--- config.mk ---
export PLATFORM = ihp-sg13g2
export DESIGN_NAME = call_stack_ctrl
export DESIGN_NICKNAME = d
export VERILOG_FILES = /design/src/rtl/call_stack_ctrl.sv
export SDC_FILE = /design/constraint.sdc
export NUM_CORES = 1
export LEC_CHECK = 0
export ABC_AREA = 1
export BUFFER_PORTS_ARGS = -buffer_cell sg13g2_buf_2
export CAP_MARGIN = 20
export CORE_MARGIN = 20
export CORE_UTILIZATION = 55
export CTS_BUF_LIST = sg13g2_buf_16
export DETAILED_ROUTE_END_ITERATION = 6
export GPL_TIMING_DRIVEN = 0
export PLACE_DENSITY_LB_ADDON = 0.08
export REMOVE_ABC_BUFFERS = 1
export SYNTH_ARGS = -nofsm -noshare
export SYNTH_HDL_FRONTEND = slang
export SYNTH_SLANG_ARGS = --single-unit
--- constraint.sdc ---
create_clock -name clk -period 1.85 [get_ports clk]
set_clock_uncertainty 0.15 [all_clocks]
set_input_delay 0.0925 -clock clk [delete_from_list [all_inputs] [get_ports clk]]
set_output_delay 0.0925 -clock clk [all_outputs]
set_load 0.02 [all_outputs]
--- src/rtl/call_stack_ctrl.sv ---
// Return-address stack: circular buffer with level counter, sticky overflow/underflow flags.
// Zero-latency top read; state updates on the edge; no backpressure (full pushes drop or overwrite).
module call_stack_ctrl #(
  parameter int ADDR_W    = 18,
  parameter int DEPTH     = 16,
  parameter bit OVERWRITE = 1'b0,
  parameter int LVL_W     = $clog2(DEPTH + 1)
) (
  input  logic              clk,
  input  logic              rst_n,
  input  logic              push,
  input  logic              pop,
  input  logic [ADDR_W-1:0] push_addr,
  input  logic              clr_err,
  output logic [ADDR_W-1:0] top_addr,
  output logic [LVL_W-1:0]  level,
  output logic              empty,
  output logic              full,
  output logic              overflow,
  output logic              underflow
);

  localparam int PTR_W = $clog2(DEPTH);
  localparam logic [LVL_W-1:0] LVL_MAX = LVL_W'(DEPTH);

  logic [ADDR_W-1:0] mem [DEPTH];
  logic [PTR_W-1:0]  wp;
  logic [PTR_W-1:0]  wp_nxt;
  logic [PTR_W-1:0]  top_ptr;
  logic [PTR_W-1:0]  wr_ptr;
  logic [LVL_W-1:0]  level_nxt;
  logic              wr_en;
  logic              set_ovf;
  logic              set_udf;

  assign empty    = (level == '0);
  assign full     = (level == LVL_MAX);
  assign top_ptr  = wp - PTR_W'(1);
  assign top_addr = empty ? '0 : mem[top_ptr];

  // Pointer arithmetic wraps modulo DEPTH, so a stack drained with wp != 0 needs no special case.
  always_comb begin
    wr_en     = 1'b0;
    wr_ptr    = wp;
    wp_nxt    = wp;
    level_nxt = level;
    set_ovf   = 1'b0;
    set_udf   = 1'b0;
    case ({push, pop})
      2'b10: begin
        if (!full) begin
          wr_en     = 1'b1;
          wp_nxt    = wp + PTR_W'(1);
          level_nxt = level + LVL_W'(1);
        end else begin
          set_ovf = 1'b1;
          if (OVERWRITE) begin
            wr_en  = 1'b1;
            wp_nxt = wp + PTR_W'(1);
          end
        end
      end
      2'b01: begin
        if (!empty) begin
          wp_nxt    = top_ptr;
          level_nxt = level - LVL_W'(1);
        end else begin
          set_udf = 1'b1;
        end
      end
      2'b11: begin
        if (!empty) begin
          // Replace-top: a RET immediately followed by a CALL in one cycle.
          wr_en  = 1'b1;
          wr_ptr = top_ptr;
        end else begin
          set_udf   = 1'b1;
          wr_en     = 1'b1;
          wp_nxt    = wp + PTR_W'(1);
          level_nxt = level + LVL_W'(1);
        end
      end
      default: ;
    endcase
  end

  always_ff @(posedge clk) begin
    if (!rst_n) begin
      wp        <= '0;
      level     <= '0;
      overflow  <= 1'b0;
      underflow <= 1'b0;
    end else begin
      wp        <= wp_nxt;
      level     <= level_nxt;
      overflow  <= set_ovf | (overflow & ~clr_err);
      underflow <= set_udf | (underflow & ~clr_err);
    end
  end

  always_ff @(posedge clk) begin
    if (rst_n && wr_en) begin
      mem[wr_ptr] <= push_addr;
    end
  end

endmodule

==> key figures, run 1 <==
Routing
  • Routed length per placed instance: 36.3 µm
  • Drt via density: between 6 and 7
  • Routed wire length: 90900 µm
  • DR pass1 iterations: 5
  • # DRC: 0
  • Remaining antenna violation count: 0
  • Routed vias: 16471
  • Initial DRC count: 1724

Cells and area
  • N_diodes: 0
  • Most frequent cells in the layout: nand2_1, nand3_1, tiehi
  • Fill cells: 1867
  • Layout cell share with drive strength beyond 1: 0.256
  • Final core utilization: 0.792
  • Register area: around 15000 µm²
  • Final #Nets: 2526
  • Multi-input logic area: 12500 µm²
  • Commonest non-fill, non-tap cell in the layout: nand2_1
  • Area Overhead vs Synth: 39.5%
  • Final Cell Area: 39100 µm²

Clock network
  • Num Clock Sinks: 299
  • CTS Buf Count: 47
  • Htree depth: 3
  • Clock transition at the registers of the reported paths: 0.03 ns
  • CTS tree: built
  • Max clock buf depth: 3
  • Clock latency on the worst-skew pair: 0.26 ns
  • CTS Root Cell: buf_16

Floorplan
  • Die Ht: 266 µm
  • Die width: 266 µm
  • Core Area: 49400 µm²
  • Starting Density: 0.568
  • Die area: 70600 µm²
  • Num rows: 58
  • Boundary Pins: 50
  • Tap cells: 0

Timing
  • Max Clk Rate: between 400 and 500 MHz
  • Final hold violations: 0
  • RSZ-0062 raised after global routing: yes
  • Worst-Margin Slew: 0.317 ns
  • Max-fanout violation count: 0
  • Tmin final: 2.40 ns
  • Max transition margin: 0.874
  • Final Cycle Share: 1.30
  • Slew Viols, Final: 0
  • Setup TNS: -135.26 ns
  • Final count of negative-setup-slack endpoints: 307
  • Setup WS post-layout: -0.546 ns

GRT
  • Largest net degree at the start of global routing: 9
  • Grt ovf: 0
  • Number of global-route vias before repair: 14904
  • First-pass GRT wire length: about 120000 µm
  • Number of antenna violations at the first check in global routing: 0
  • Global Route Usage Sum: 0.155

Worst setup path
  • Crit path required time: 1.84 ns
  • CP dominant cell by count: buf_8
  • Reg2reg start: wp[0]
  • Critical Path, Cell by Cell: buf_8 > nor2_2 > buf_8 > buf_16 > nand2_2 > buf_1 > buf_4 > xnor2_1 > buf_1 > o21ai_1 > nor2_2 > buf_2 > buf_8 > buf_16 > nand2_2 > buf_8 > nand2_1 > nand2_1
  • CP Buf/Inv Count: 10
  • CP startpoint kind: flip-flop
  • Worst EP arrival: 2.38 ns
  • CP startpoint: wp[0]
  • CP top delay family: buffers and inverters
  • CP max stage delay: 0.20 ns
  • Worst setup path class: reg2reg
  • Crit end category: flip-flop
  • Critical path peak fanout: 8
  • Slowest cell on the critical path: dfrbpq_2

Run
  • Max-cap viol count: 0

Logic synthesis
  • Register area share after synthesis: 0.523
  • Synth area leaders: dfrbpq_1, nand2_1, nand3_1, a22oi_1, buf_1
  • Post-synth top area share: 0.523
  • Post-Synthesis Cell Area: 28000 µm²
  • Yosys warns: 1
  • Netlist cell types: 25
  • Mapped Cells: 1888
  • Synth area leader: dfrbpq_1
  • FF+latch count, synth: 299
  • Syn_area_per_cell: 14.8 µm²

Placement
  • IO Port Bufs: between 40 and 50
  • Hpwl dp: 56200 µm
  • RD Place Congestion: 0.473
  • Placed Area: 30800 µm²

Power and ir drop
  • Max VDD drop: 0.0189 V
  • Final Power: 27.0 mW
  • Pwr dens: ~690 nW/µm²
  • Static Leakage: 1020 nW

Worst hold path
  • HP Start: push_addr[0]
  • Worst Hold Class: in2reg

Outcome
  • Status: finished with violations
  • Failing checks: setup timing
cells in the mapped netlist:
cell / count
a21oi_1: 27
a221oi_1: 4
a22oi_1: 96
buf_1: 95
buf_2: 59
buf_4: 19
buf_8: 11
dfrbpq_1: 299
inv_1: 29
inv_2: 2
inv_4: 1
nand2_1: 692
nand2_2: 4
nand2b_1: 52
nand3_1: 359
nand4_1: 15
nor2_1: 34
nor2_2: 9
nor2b_1: 9
nor2b_2: 4
nor3_1: 4
o21ai_1: 58
tiehi: 1
xnor2_1: 4
xor2_1: 1
routing by layer:
layer / part of all wire / wire (µm) / GRT usage / vias up
Metal1: - / - / - / 7437
Metal2: 0.45 / 40800 / 0.379 / 7608
Metal3: 0.40 / 36300 / 0.234 / 1358
Metal4: 0.14 / 13100 / 0.0229 / 68
Metal5: 0.0080 / 731 / 0 / -
area by class of cell:
cell class | instances | share of cell area
clock buffers | 50 | 0.0580
multi-input cells | 1372 | 0.320
flip-flops and latches | 299 | 0.375
inverters | 32 | 0.00599
tie cells | 299 | 0.0555
repair buffers | 452 | 0.186
worst min-delay path, cell delays in order:
cell	delay, ns
buf_2	0.07
buf_1	0.14
nand3_1	0.07
nand2_1	0.04
flip-flops by register name, indices dropped and copies added (netlist names):
register / flops
level: 5
mem: 288
overflow: 1
underflow: 1
wp: 4
path summary, 6_finish.rpt:
check                                    to  slack [ns]  cells after the start
worst min-delay path             mem[14][0]        0.03                      4
worst max-delay path              mem[5][6]       -0.55                     18
worst max register to register    mem[5][6]       -0.55                     18
worst min register to register  mem[11][13]        0.13                      2
cells by family after synthesis:
family,count (synthesis),share of synthesized area
flip-flops,299,0.523
XOR/XNOR,5,0.00259
AO/OA/AOI/OAI,185,0.0668
AND/OR/NAND/NOR,1182,0.338
buffers and inverters,216,0.0694
other,1,0.000259
through the flow:
stage	hold WS, ns	std cells	setup slack, ns
floorplan	0.0281	2002	-1.85
global placement	0.124	2051	-6.41
detailed placement	0.126	2320	-4.50
CTS	0.00742	2452	-0.534
global route	0.0146	2504	-0.657
finish	0.0331	2504	-0.546
report_power, final:
part / internal [mW] / switching, mW
sequential: 11.7 / 0.919
combinational: 3.97 / 4.47
clock: 3.93 / 2.04
total: 19.6 / 7.43
repair_timing:
action	in CTS	in global routing
setup buffers	90	61
pin swaps	27	61
hold buffers	14	0
hold endpoints to repair	17	0
gates resized for setup	476	338
endpoints found under the setup margin	310	310
(Power assumes the default switching activity.)
==> run 2, diff against run 1 <==
==> constraint.sdc (replaced) <==
create_clock -name clk -period 2.87 [get_ports clk]
set_clock_uncertainty 0.15 [all_clocks]
set_input_delay 0.1435 -clock clk [delete_from_list [all_inputs] [get_ports clk]]
set_output_delay 0.1435 -clock clk [all_outputs]
set_load 0.02 [all_outputs]
==> run 2 against run 1 <==
The run now ends clean. Wire length down 15%. Clock power down 36%. Non-clock buffer count down 95. Utilization down 9.8 points. Count of clock-buffer cells in the layout unchanged. Largest cell class unchanged. Largest power group unchanged.
==> key figures, run 2 (same netlist as run 1, synthesis figures left out) <==
Worst hold path
  • HP Start: push_addr[1]
  • Worst hold path endpoint: mem[14][1]
  • WHS Path Cells: 4
  • Worst Hold Class: in2reg

GRT
  • GR Util Metal4: 0.0173
  • Global Route Usage Sum: 0.144
  • Metal3 global-route usage: 0.229
  • Largest net degree at the start of global routing: 9
  • GRT busiest layer: Metal2
  • Number of global-route vias before repair: 14339
  • First-pass GRT wire length: 113000 µm
  • Grt ovf: 0
  • Metal2 Use GR: 0.343
  • Number of antenna violations at the first check in global routing: 0

Cells and area
  • Most frequent cells in the layout: nand2_1, nand3_1, tiehi
  • Area Overhead vs Synth: 22.3%
  • Registers with the highest flip-flop counts: mem: 288 flops, level: 5 flops, wp: 4 flops
  • Post-Layout Cell Count: roughly 2400
  • Final #Nets: 2431
  • Fill cells: 2383
  • Commonest non-fill, non-tap cell in the layout: nand2_1
  • Max reg flops: 288
  • N_diodes: 0
  • Layout cell share with drive strength beyond 1: 0.0917
  • Most flop-heavy register: mem
  • Final core utilization: 0.694

Timing
  • RSZ-0062 raised after global routing: no
  • Worst-Margin Slew: roughly 0.36 ns
  • Final count of negative-setup-slack endpoints: 0
  • Max transition margin: 0.855
  • Max-fanout violation count: 0
  • Max Clk Rate: 366 MHz
  • Setup WS post-layout: 0.135 ns
  • Final hold slack: 0.0940 ns
  • Final hold violations: 0
  • Slew Viols, Final: 0
  • Final Cycle Share: 0.953
  • Tmin final: 2.73 ns

Worst setup path
  • Crit path required time: 2.58 ns
  • Depth of the worst register-to-register path: 17
  • Critical path peak fanout: 8
  • CP max stage delay: 0.21 ns
  • CP Buf/Inv Count: 10
  • Crit end category: output pin
  • Worst reg-to-reg setup slack: 0.15 ns
  • CP dominant cell by count: buf_8
  • Reg2reg start: wp[0]
  • Worst setup path class: reg2out
  • Worst EP arrival: about 2.4 ns
  • Critical Path, Cell by Cell: buf_8 > buf_8 > nor2_2 > buf_8 > buf_8 > nand2_2 > buf_1 > xnor2_1 > buf_2 > inv_2 > nor2_2 > buf_4 > inv_2 > a21oi_1 > nand2_1 > nand2_1 > buf_2
  • Slowest cell on the critical path: dfrbpq_2
  • CP top delay family: buffers and inverters
  • CP startpoint kind: flip-flop
  • RR Endpoint: mem[6][11]

Power and ir drop
  • Switch Pwr: about 4.1 mW
  • Pwr dens: 455 nW/µm²
  • Logic pwr share: 0.242
  • Pint: 11.5 mW
  • Sequential Power Share: 0.513
  • Static Leakage: 1150 nW
  • Switch share: 0.263
  • Clock power share: 0.245
  • Max VDD drop: approximately 0.013 V

Floorplan
  • Die Ht: 266 µm
  • Die width: approximately 270 µm
  • Die area: 70600 µm²
  • Core Area: approximately 50000 µm²
  • Tap cells: 0
  • Boundary Pins: 50
  • Starting Density: 0.568
  • Num rows: 58

Clock network
  • Clock latency on the worst-skew pair: 0.26 ns
  • Num Clock Sinks: 299
  • CTS Root Cell: buf_16
  • Htree depth: 3
  • CTS tree: built
  • CTS Buf Count: 47
  • Clock transition at the registers of the reported paths: 0.02 ns
  • Max clock buf depth: 3

Routing
  • Initial DRC count: 1221
  • # DRC: 0
  • Drt via density: 6.19
  • Routed length per placed instance: 32.2 µm
  • Remaining antenna violation count: 0
  • Routed vias: approximately 15000
  • Routed wire length: just under 80000 µm
  • DR pass1 iterations: 5

Placement
  • Post-Place Worst Slack: -3.48 ns
  • IO Port Bufs: 49
  • Hpwl dp: 56200 µm
  • RD Place Congestion: ~0.47
  • Inst Count DP: 2320

Outcome
  • Status: finished, final reports clean

Run
  • Max-cap viol count: 0
[run 2: cell count changes in the layout (fill, tap and decap cells not counted), sizes merged]
cell and delta:
dlygate4sd3 +1, buf -96
[run 2: metal layers]
layer | wire (µm) | vias to the layer above
Metal1 | - | 7233
Metal2 | 35400 | 6828
Metal3 | 34300 | 820
Metal4 | 7480 | 37
Metal5 | 313 | -
[run 2: layout make-up]
type / instances / area (µm²) / area share
timing repair buffer: 357 / 3520 / 0.103
tie: 299 / 2170 / 0.0633
inverter: 32 / 191 / 0.00556
multi-input combinational: 1372 / 11500 / 0.335
clock buffer: 50 / 2270 / 0.0662
sequential: 299 / 14700 / 0.428
[run 2: worst min-delay path, cell delays in order]
cell,delay (ns)
buf_2,0.07
buf_1,0.14
nand3_1,0.07
nand2_1,0.05
[run 2: power by group through the flow]
stage	clock [mW]	sequential, mW	combinational [mW]
2_1_floorplan	0	7.91	1.95
3_3_place_gp	0	8.03	2.92
3_5_place_dp	0	8.01	3.38
4_1_cts	3.81	7.98	3.63
5_1_grt	3.95	8.08	4.13
6_report	3.82	7.99	3.77
[run 2: through the flow]
stage	setup TNS [ns]	power [mW]	area, µm²
finish	0	15.6	34300
global route	0	16.2	34300
CTS	0	15.4	34000
detailed placement	-713.46	11.4	30800
global placement	-1345.41	11.0	28900
floorplan	-208.71	9.86	28400
[run 2: worst max path at each step]
stage / from / end / cells past startpoint
3_5_place_dp: wp[0] / mem[3][12] / 26
3_3_place_gp: wp[2] / mem[9][5] / 9
5_1_grt: wp[0] / mem[0][17] / 25
6_report: wp[0] / top_addr[4] / 17
2_1_floorplan: wp[2] / mem[0][0] / 9
4_1_cts: wp[0] / mem[1][7] / 23
[run 2: timing repair]
item                                    CTS  global route
setup buffers                            22            16
hold buffers                             15             0
resized for setup                       140            24
hold endpoints to repair                 13             0
endpoints found under the setup margin  308           270
pin swaps                                 9             7
cloned                                    0             0
==> run 3, diff against run 2 <==
--- a/config.mk
+++ b/config.mk
@@ -8,13 +8,12 @@
 export ABC_AREA = 1
 export BUFFER_PORTS_ARGS = -buffer_cell sg13g2_buf_2
 export CAP_MARGIN = 20
-export CORE_MARGIN = 20
+export CORE_MARGIN = 17
 export CORE_UTILIZATION = 55
-export CTS_BUF_LIST = sg13g2_buf_16
+export CTS_BUF_LIST = sg13g2_buf_2
 export DETAILED_ROUTE_END_ITERATION = 6
 export GPL_TIMING_DRIVEN = 0
 export PLACE_DENSITY_LB_ADDON = 0.08
-export REMOVE_ABC_BUFFERS = 1
 export SYNTH_ARGS = -nofsm -noshare
 export SYNTH_HDL_FRONTEND = slang
 export SYNTH_SLANG_ARGS = --single-unit
==> run 3 against run 2 <==
The run now ends with fanout limit unresolved. Combinational power increased by 5.6%. Hold slack got worse by 0.039 ns. Count of clock-buffer cells in the layout increased by 47. Wire length increased by 10%. Final cell count increased by 5.6%. First-iteration DRC count increased by 19%. Power decreased by 12%. Die area decreased by 4.5%. Maximum frequency decreased by 0.74%. Sequential share of layout area increased by 1.2 points. Non-clock buffer count increased by 57. Largest cell class unchanged. Largest power group unchanged. Highest routed layer unchanged.
==> key figures, run 3 (same netlist as run 1, synthesis figures left out) <==
Outcome
  • Status: finished with violations
  • Failing checks: fanout limit

Cells and area
  • Layout cell share with drive strength beyond 1: 0.108
  • Area Overhead vs Synth: 18.9%
  • N_diodes: 0
  • Most frequent cells in the layout: nand2_1, nand3_1, dfrbpq_1, tiehi, buf_1
  • Fill cells: 2723
  • Register area: approximately 15000 µm²
  • Registers with the highest flip-flop counts: mem: 288 flops, level: 5 flops, wp: 4 flops
  • Final #Nets: about 2500
  • Commonest non-fill, non-tap cell in the layout: nand2_1
  • Most flop-heavy register: mem
  • Post-Layout Cell Count: between 2000 and 3000
  • Max reg flops: about 290
  • Final Cell Area: 33300 µm²
  • Multi-input logic area: 11400 µm²

Timing
  • Max transition margin: 0.833
  • Tmin final: 2.76 ns
  • Worst-Margin Slew: ~0.42 ns
  • Slew Viols, Final: 0
  • Final count of negative-setup-slack endpoints: 0
  • Final hold violations: 0
  • Setup WS post-layout: 0.115 ns
  • Max Clk Rate: 363 MHz
  • Final Cycle Share: 0.960
  • Final hold slack: 0.0545 ns
  • Max-fanout violation count: 1

Worst hold path
  • Worst Hold Class: in2reg

Clock network
  • CTS tree: built
  • Num Clock Sinks: 299
  • Htree depth: 4
  • CTS Root Cell: buf_2
  • Max clock buf depth: 3
  • Clock transition at the registers of the reported paths: about 0.050 ns
  • Clock latency on the worst-skew pair: roughly 0.48 ns
  • CTS Buf Count: 88

Placement
  • IO Port Bufs: 30
  • Hpwl dp: 67000 µm
  • Inst Count DP: 2381
  • Post-Place Worst Slack: -0.311 ns
  • Placed Area: 31600 µm²
  • RD Place Congestion: 0.504

GRT
  • Global Route Usage Sum: 0.163
  • Grt ovf: 0
  • Largest net degree at the start of global routing: 17
  • Number of antenna violations at the first check in global routing: 0
  • Number of global-route vias before repair: 15116
  • First-pass GRT wire length: 122000 µm

Floorplan
  • Boundary Pins: 50
  • Tap cells: 0
  • Core Area: about 50000 µm²
  • Die area: a little under 70000 µm²
  • Num rows: 59
  • Starting Density: 0.558
  • Die width: 260 µm
  • Die Ht: 260 µm

Routing
  • Drt via density: 6.24
  • Initial DRC count: 1450
  • Routed wire length: 85500 µm
  • # DRC: 0
  • Remaining antenna violation count: 0
  • Routed vias: roughly 16000
  • Routed length per placed instance: between 30 and 40 µm
  • DR pass1 iterations: 5

Power and ir drop
  • Max VDD drop: 0.0114 V
  • Pwr dens: 413 nW/µm²
  • Static Leakage: 1170 nW

Worst setup path
  • Crit path required time: 2.58 ns
  • Crit end category: output pin
  • Worst setup path class: reg2out
  • Critical path peak fanout: 8
  • Worst EP arrival: between 2 and 2.5 ns
  • CP startpoint kind: flip-flop

Run
  • Max-cap viol count: 0
==> run 3: changes by cell type in the layout (fill, tap and decap cells not counted), sizes merged <==
cell,previous run,this run
buf,392,487
dlygate4sd3,15,24
inv,32,64
==> run 3: power by group <==
| group | switching, mW | internal [mW] | total (mW) |
|---|---|---|---|
| sequential | 0.489 | 7.48 | 7.97 |
| combinational | 2.58 | 1.40 | 3.98 |
| clock | 1.11 | 0.693 | 1.81 |
==> run 3: what timing repair did <==
item | in CTS | in global routing
endpoints found under the hold margin | 132 | 0
pin swaps | 7 | 6
hold buffers | 24 | 0
resized for setup | 19 | 31
endpoints found under the setup margin | 114 | 76
setup buffers | 6 | 5
==> run 3: final timing paths <==
check / cells past startpoint / slack [ns] / end / from
setup / recovery: 14 / 0.11 / top_addr[9] / wp[0]
hold / removal: 8 / 0.05 / level[4] / push
setup reg to reg: 19 / 0.16 / mem[4][14] / wp[0]
hold reg to reg: 2 / 0.14 / mem[12][5] / mem[12][5]
==> run 3: routing by layer <==
metal	GRT usage	vias to the layer above	routed length [µm]
Metal1	-	7441	-
Metal2	0.375	7281	36800
Metal3	0.269	1076	38400
Metal4	0.0154	90	9040
Metal5	0.00378	-	1290
==> run 3: layout make-up <==
| class | instances | share of cell area |
|---|---|---|
| inverters | 32 | 0.00566 |
| multi-input cells | 1372 | 0.343 |
| plain buffers | 184 | 0.0529 |
| clock buffers | 97 | 0.0264 |
| tie cells | 299 | 0.0651 |
| flip-flops and latches | 299 | 0.440 |
| clock inverters | 32 | 0.00528 |
| repair buffers | 230 | 0.0620 |
==> run 3: stage by stage <==
step	utilization	setup TNS [ns]	power, mW
finish	0.664	0	13.8
global route	0.664	-0.0835	14.3
CTS	0.661	0	13.5
floorplan	-	0	10.1
global placement	0.607	0	11.4
detailed placement	0.630	-9.90	11.8
==> run 3: worst max-delay path, cell delays in order, from the launching register on <==
cell      delay (ns)
dfrbpq_1        0.20
buf_8           0.07
buf_2           0.15
nor2_2          0.11
nor2_2          0.23
inv_4           0.12
nand2_1         0.06
buf_4           0.12
buf_1           0.16
buf_4           0.19
a221oi_1        0.06
o21ai_1         0.17
nand3_1         0.15
nand2_1         0.08
buf_2           0.11
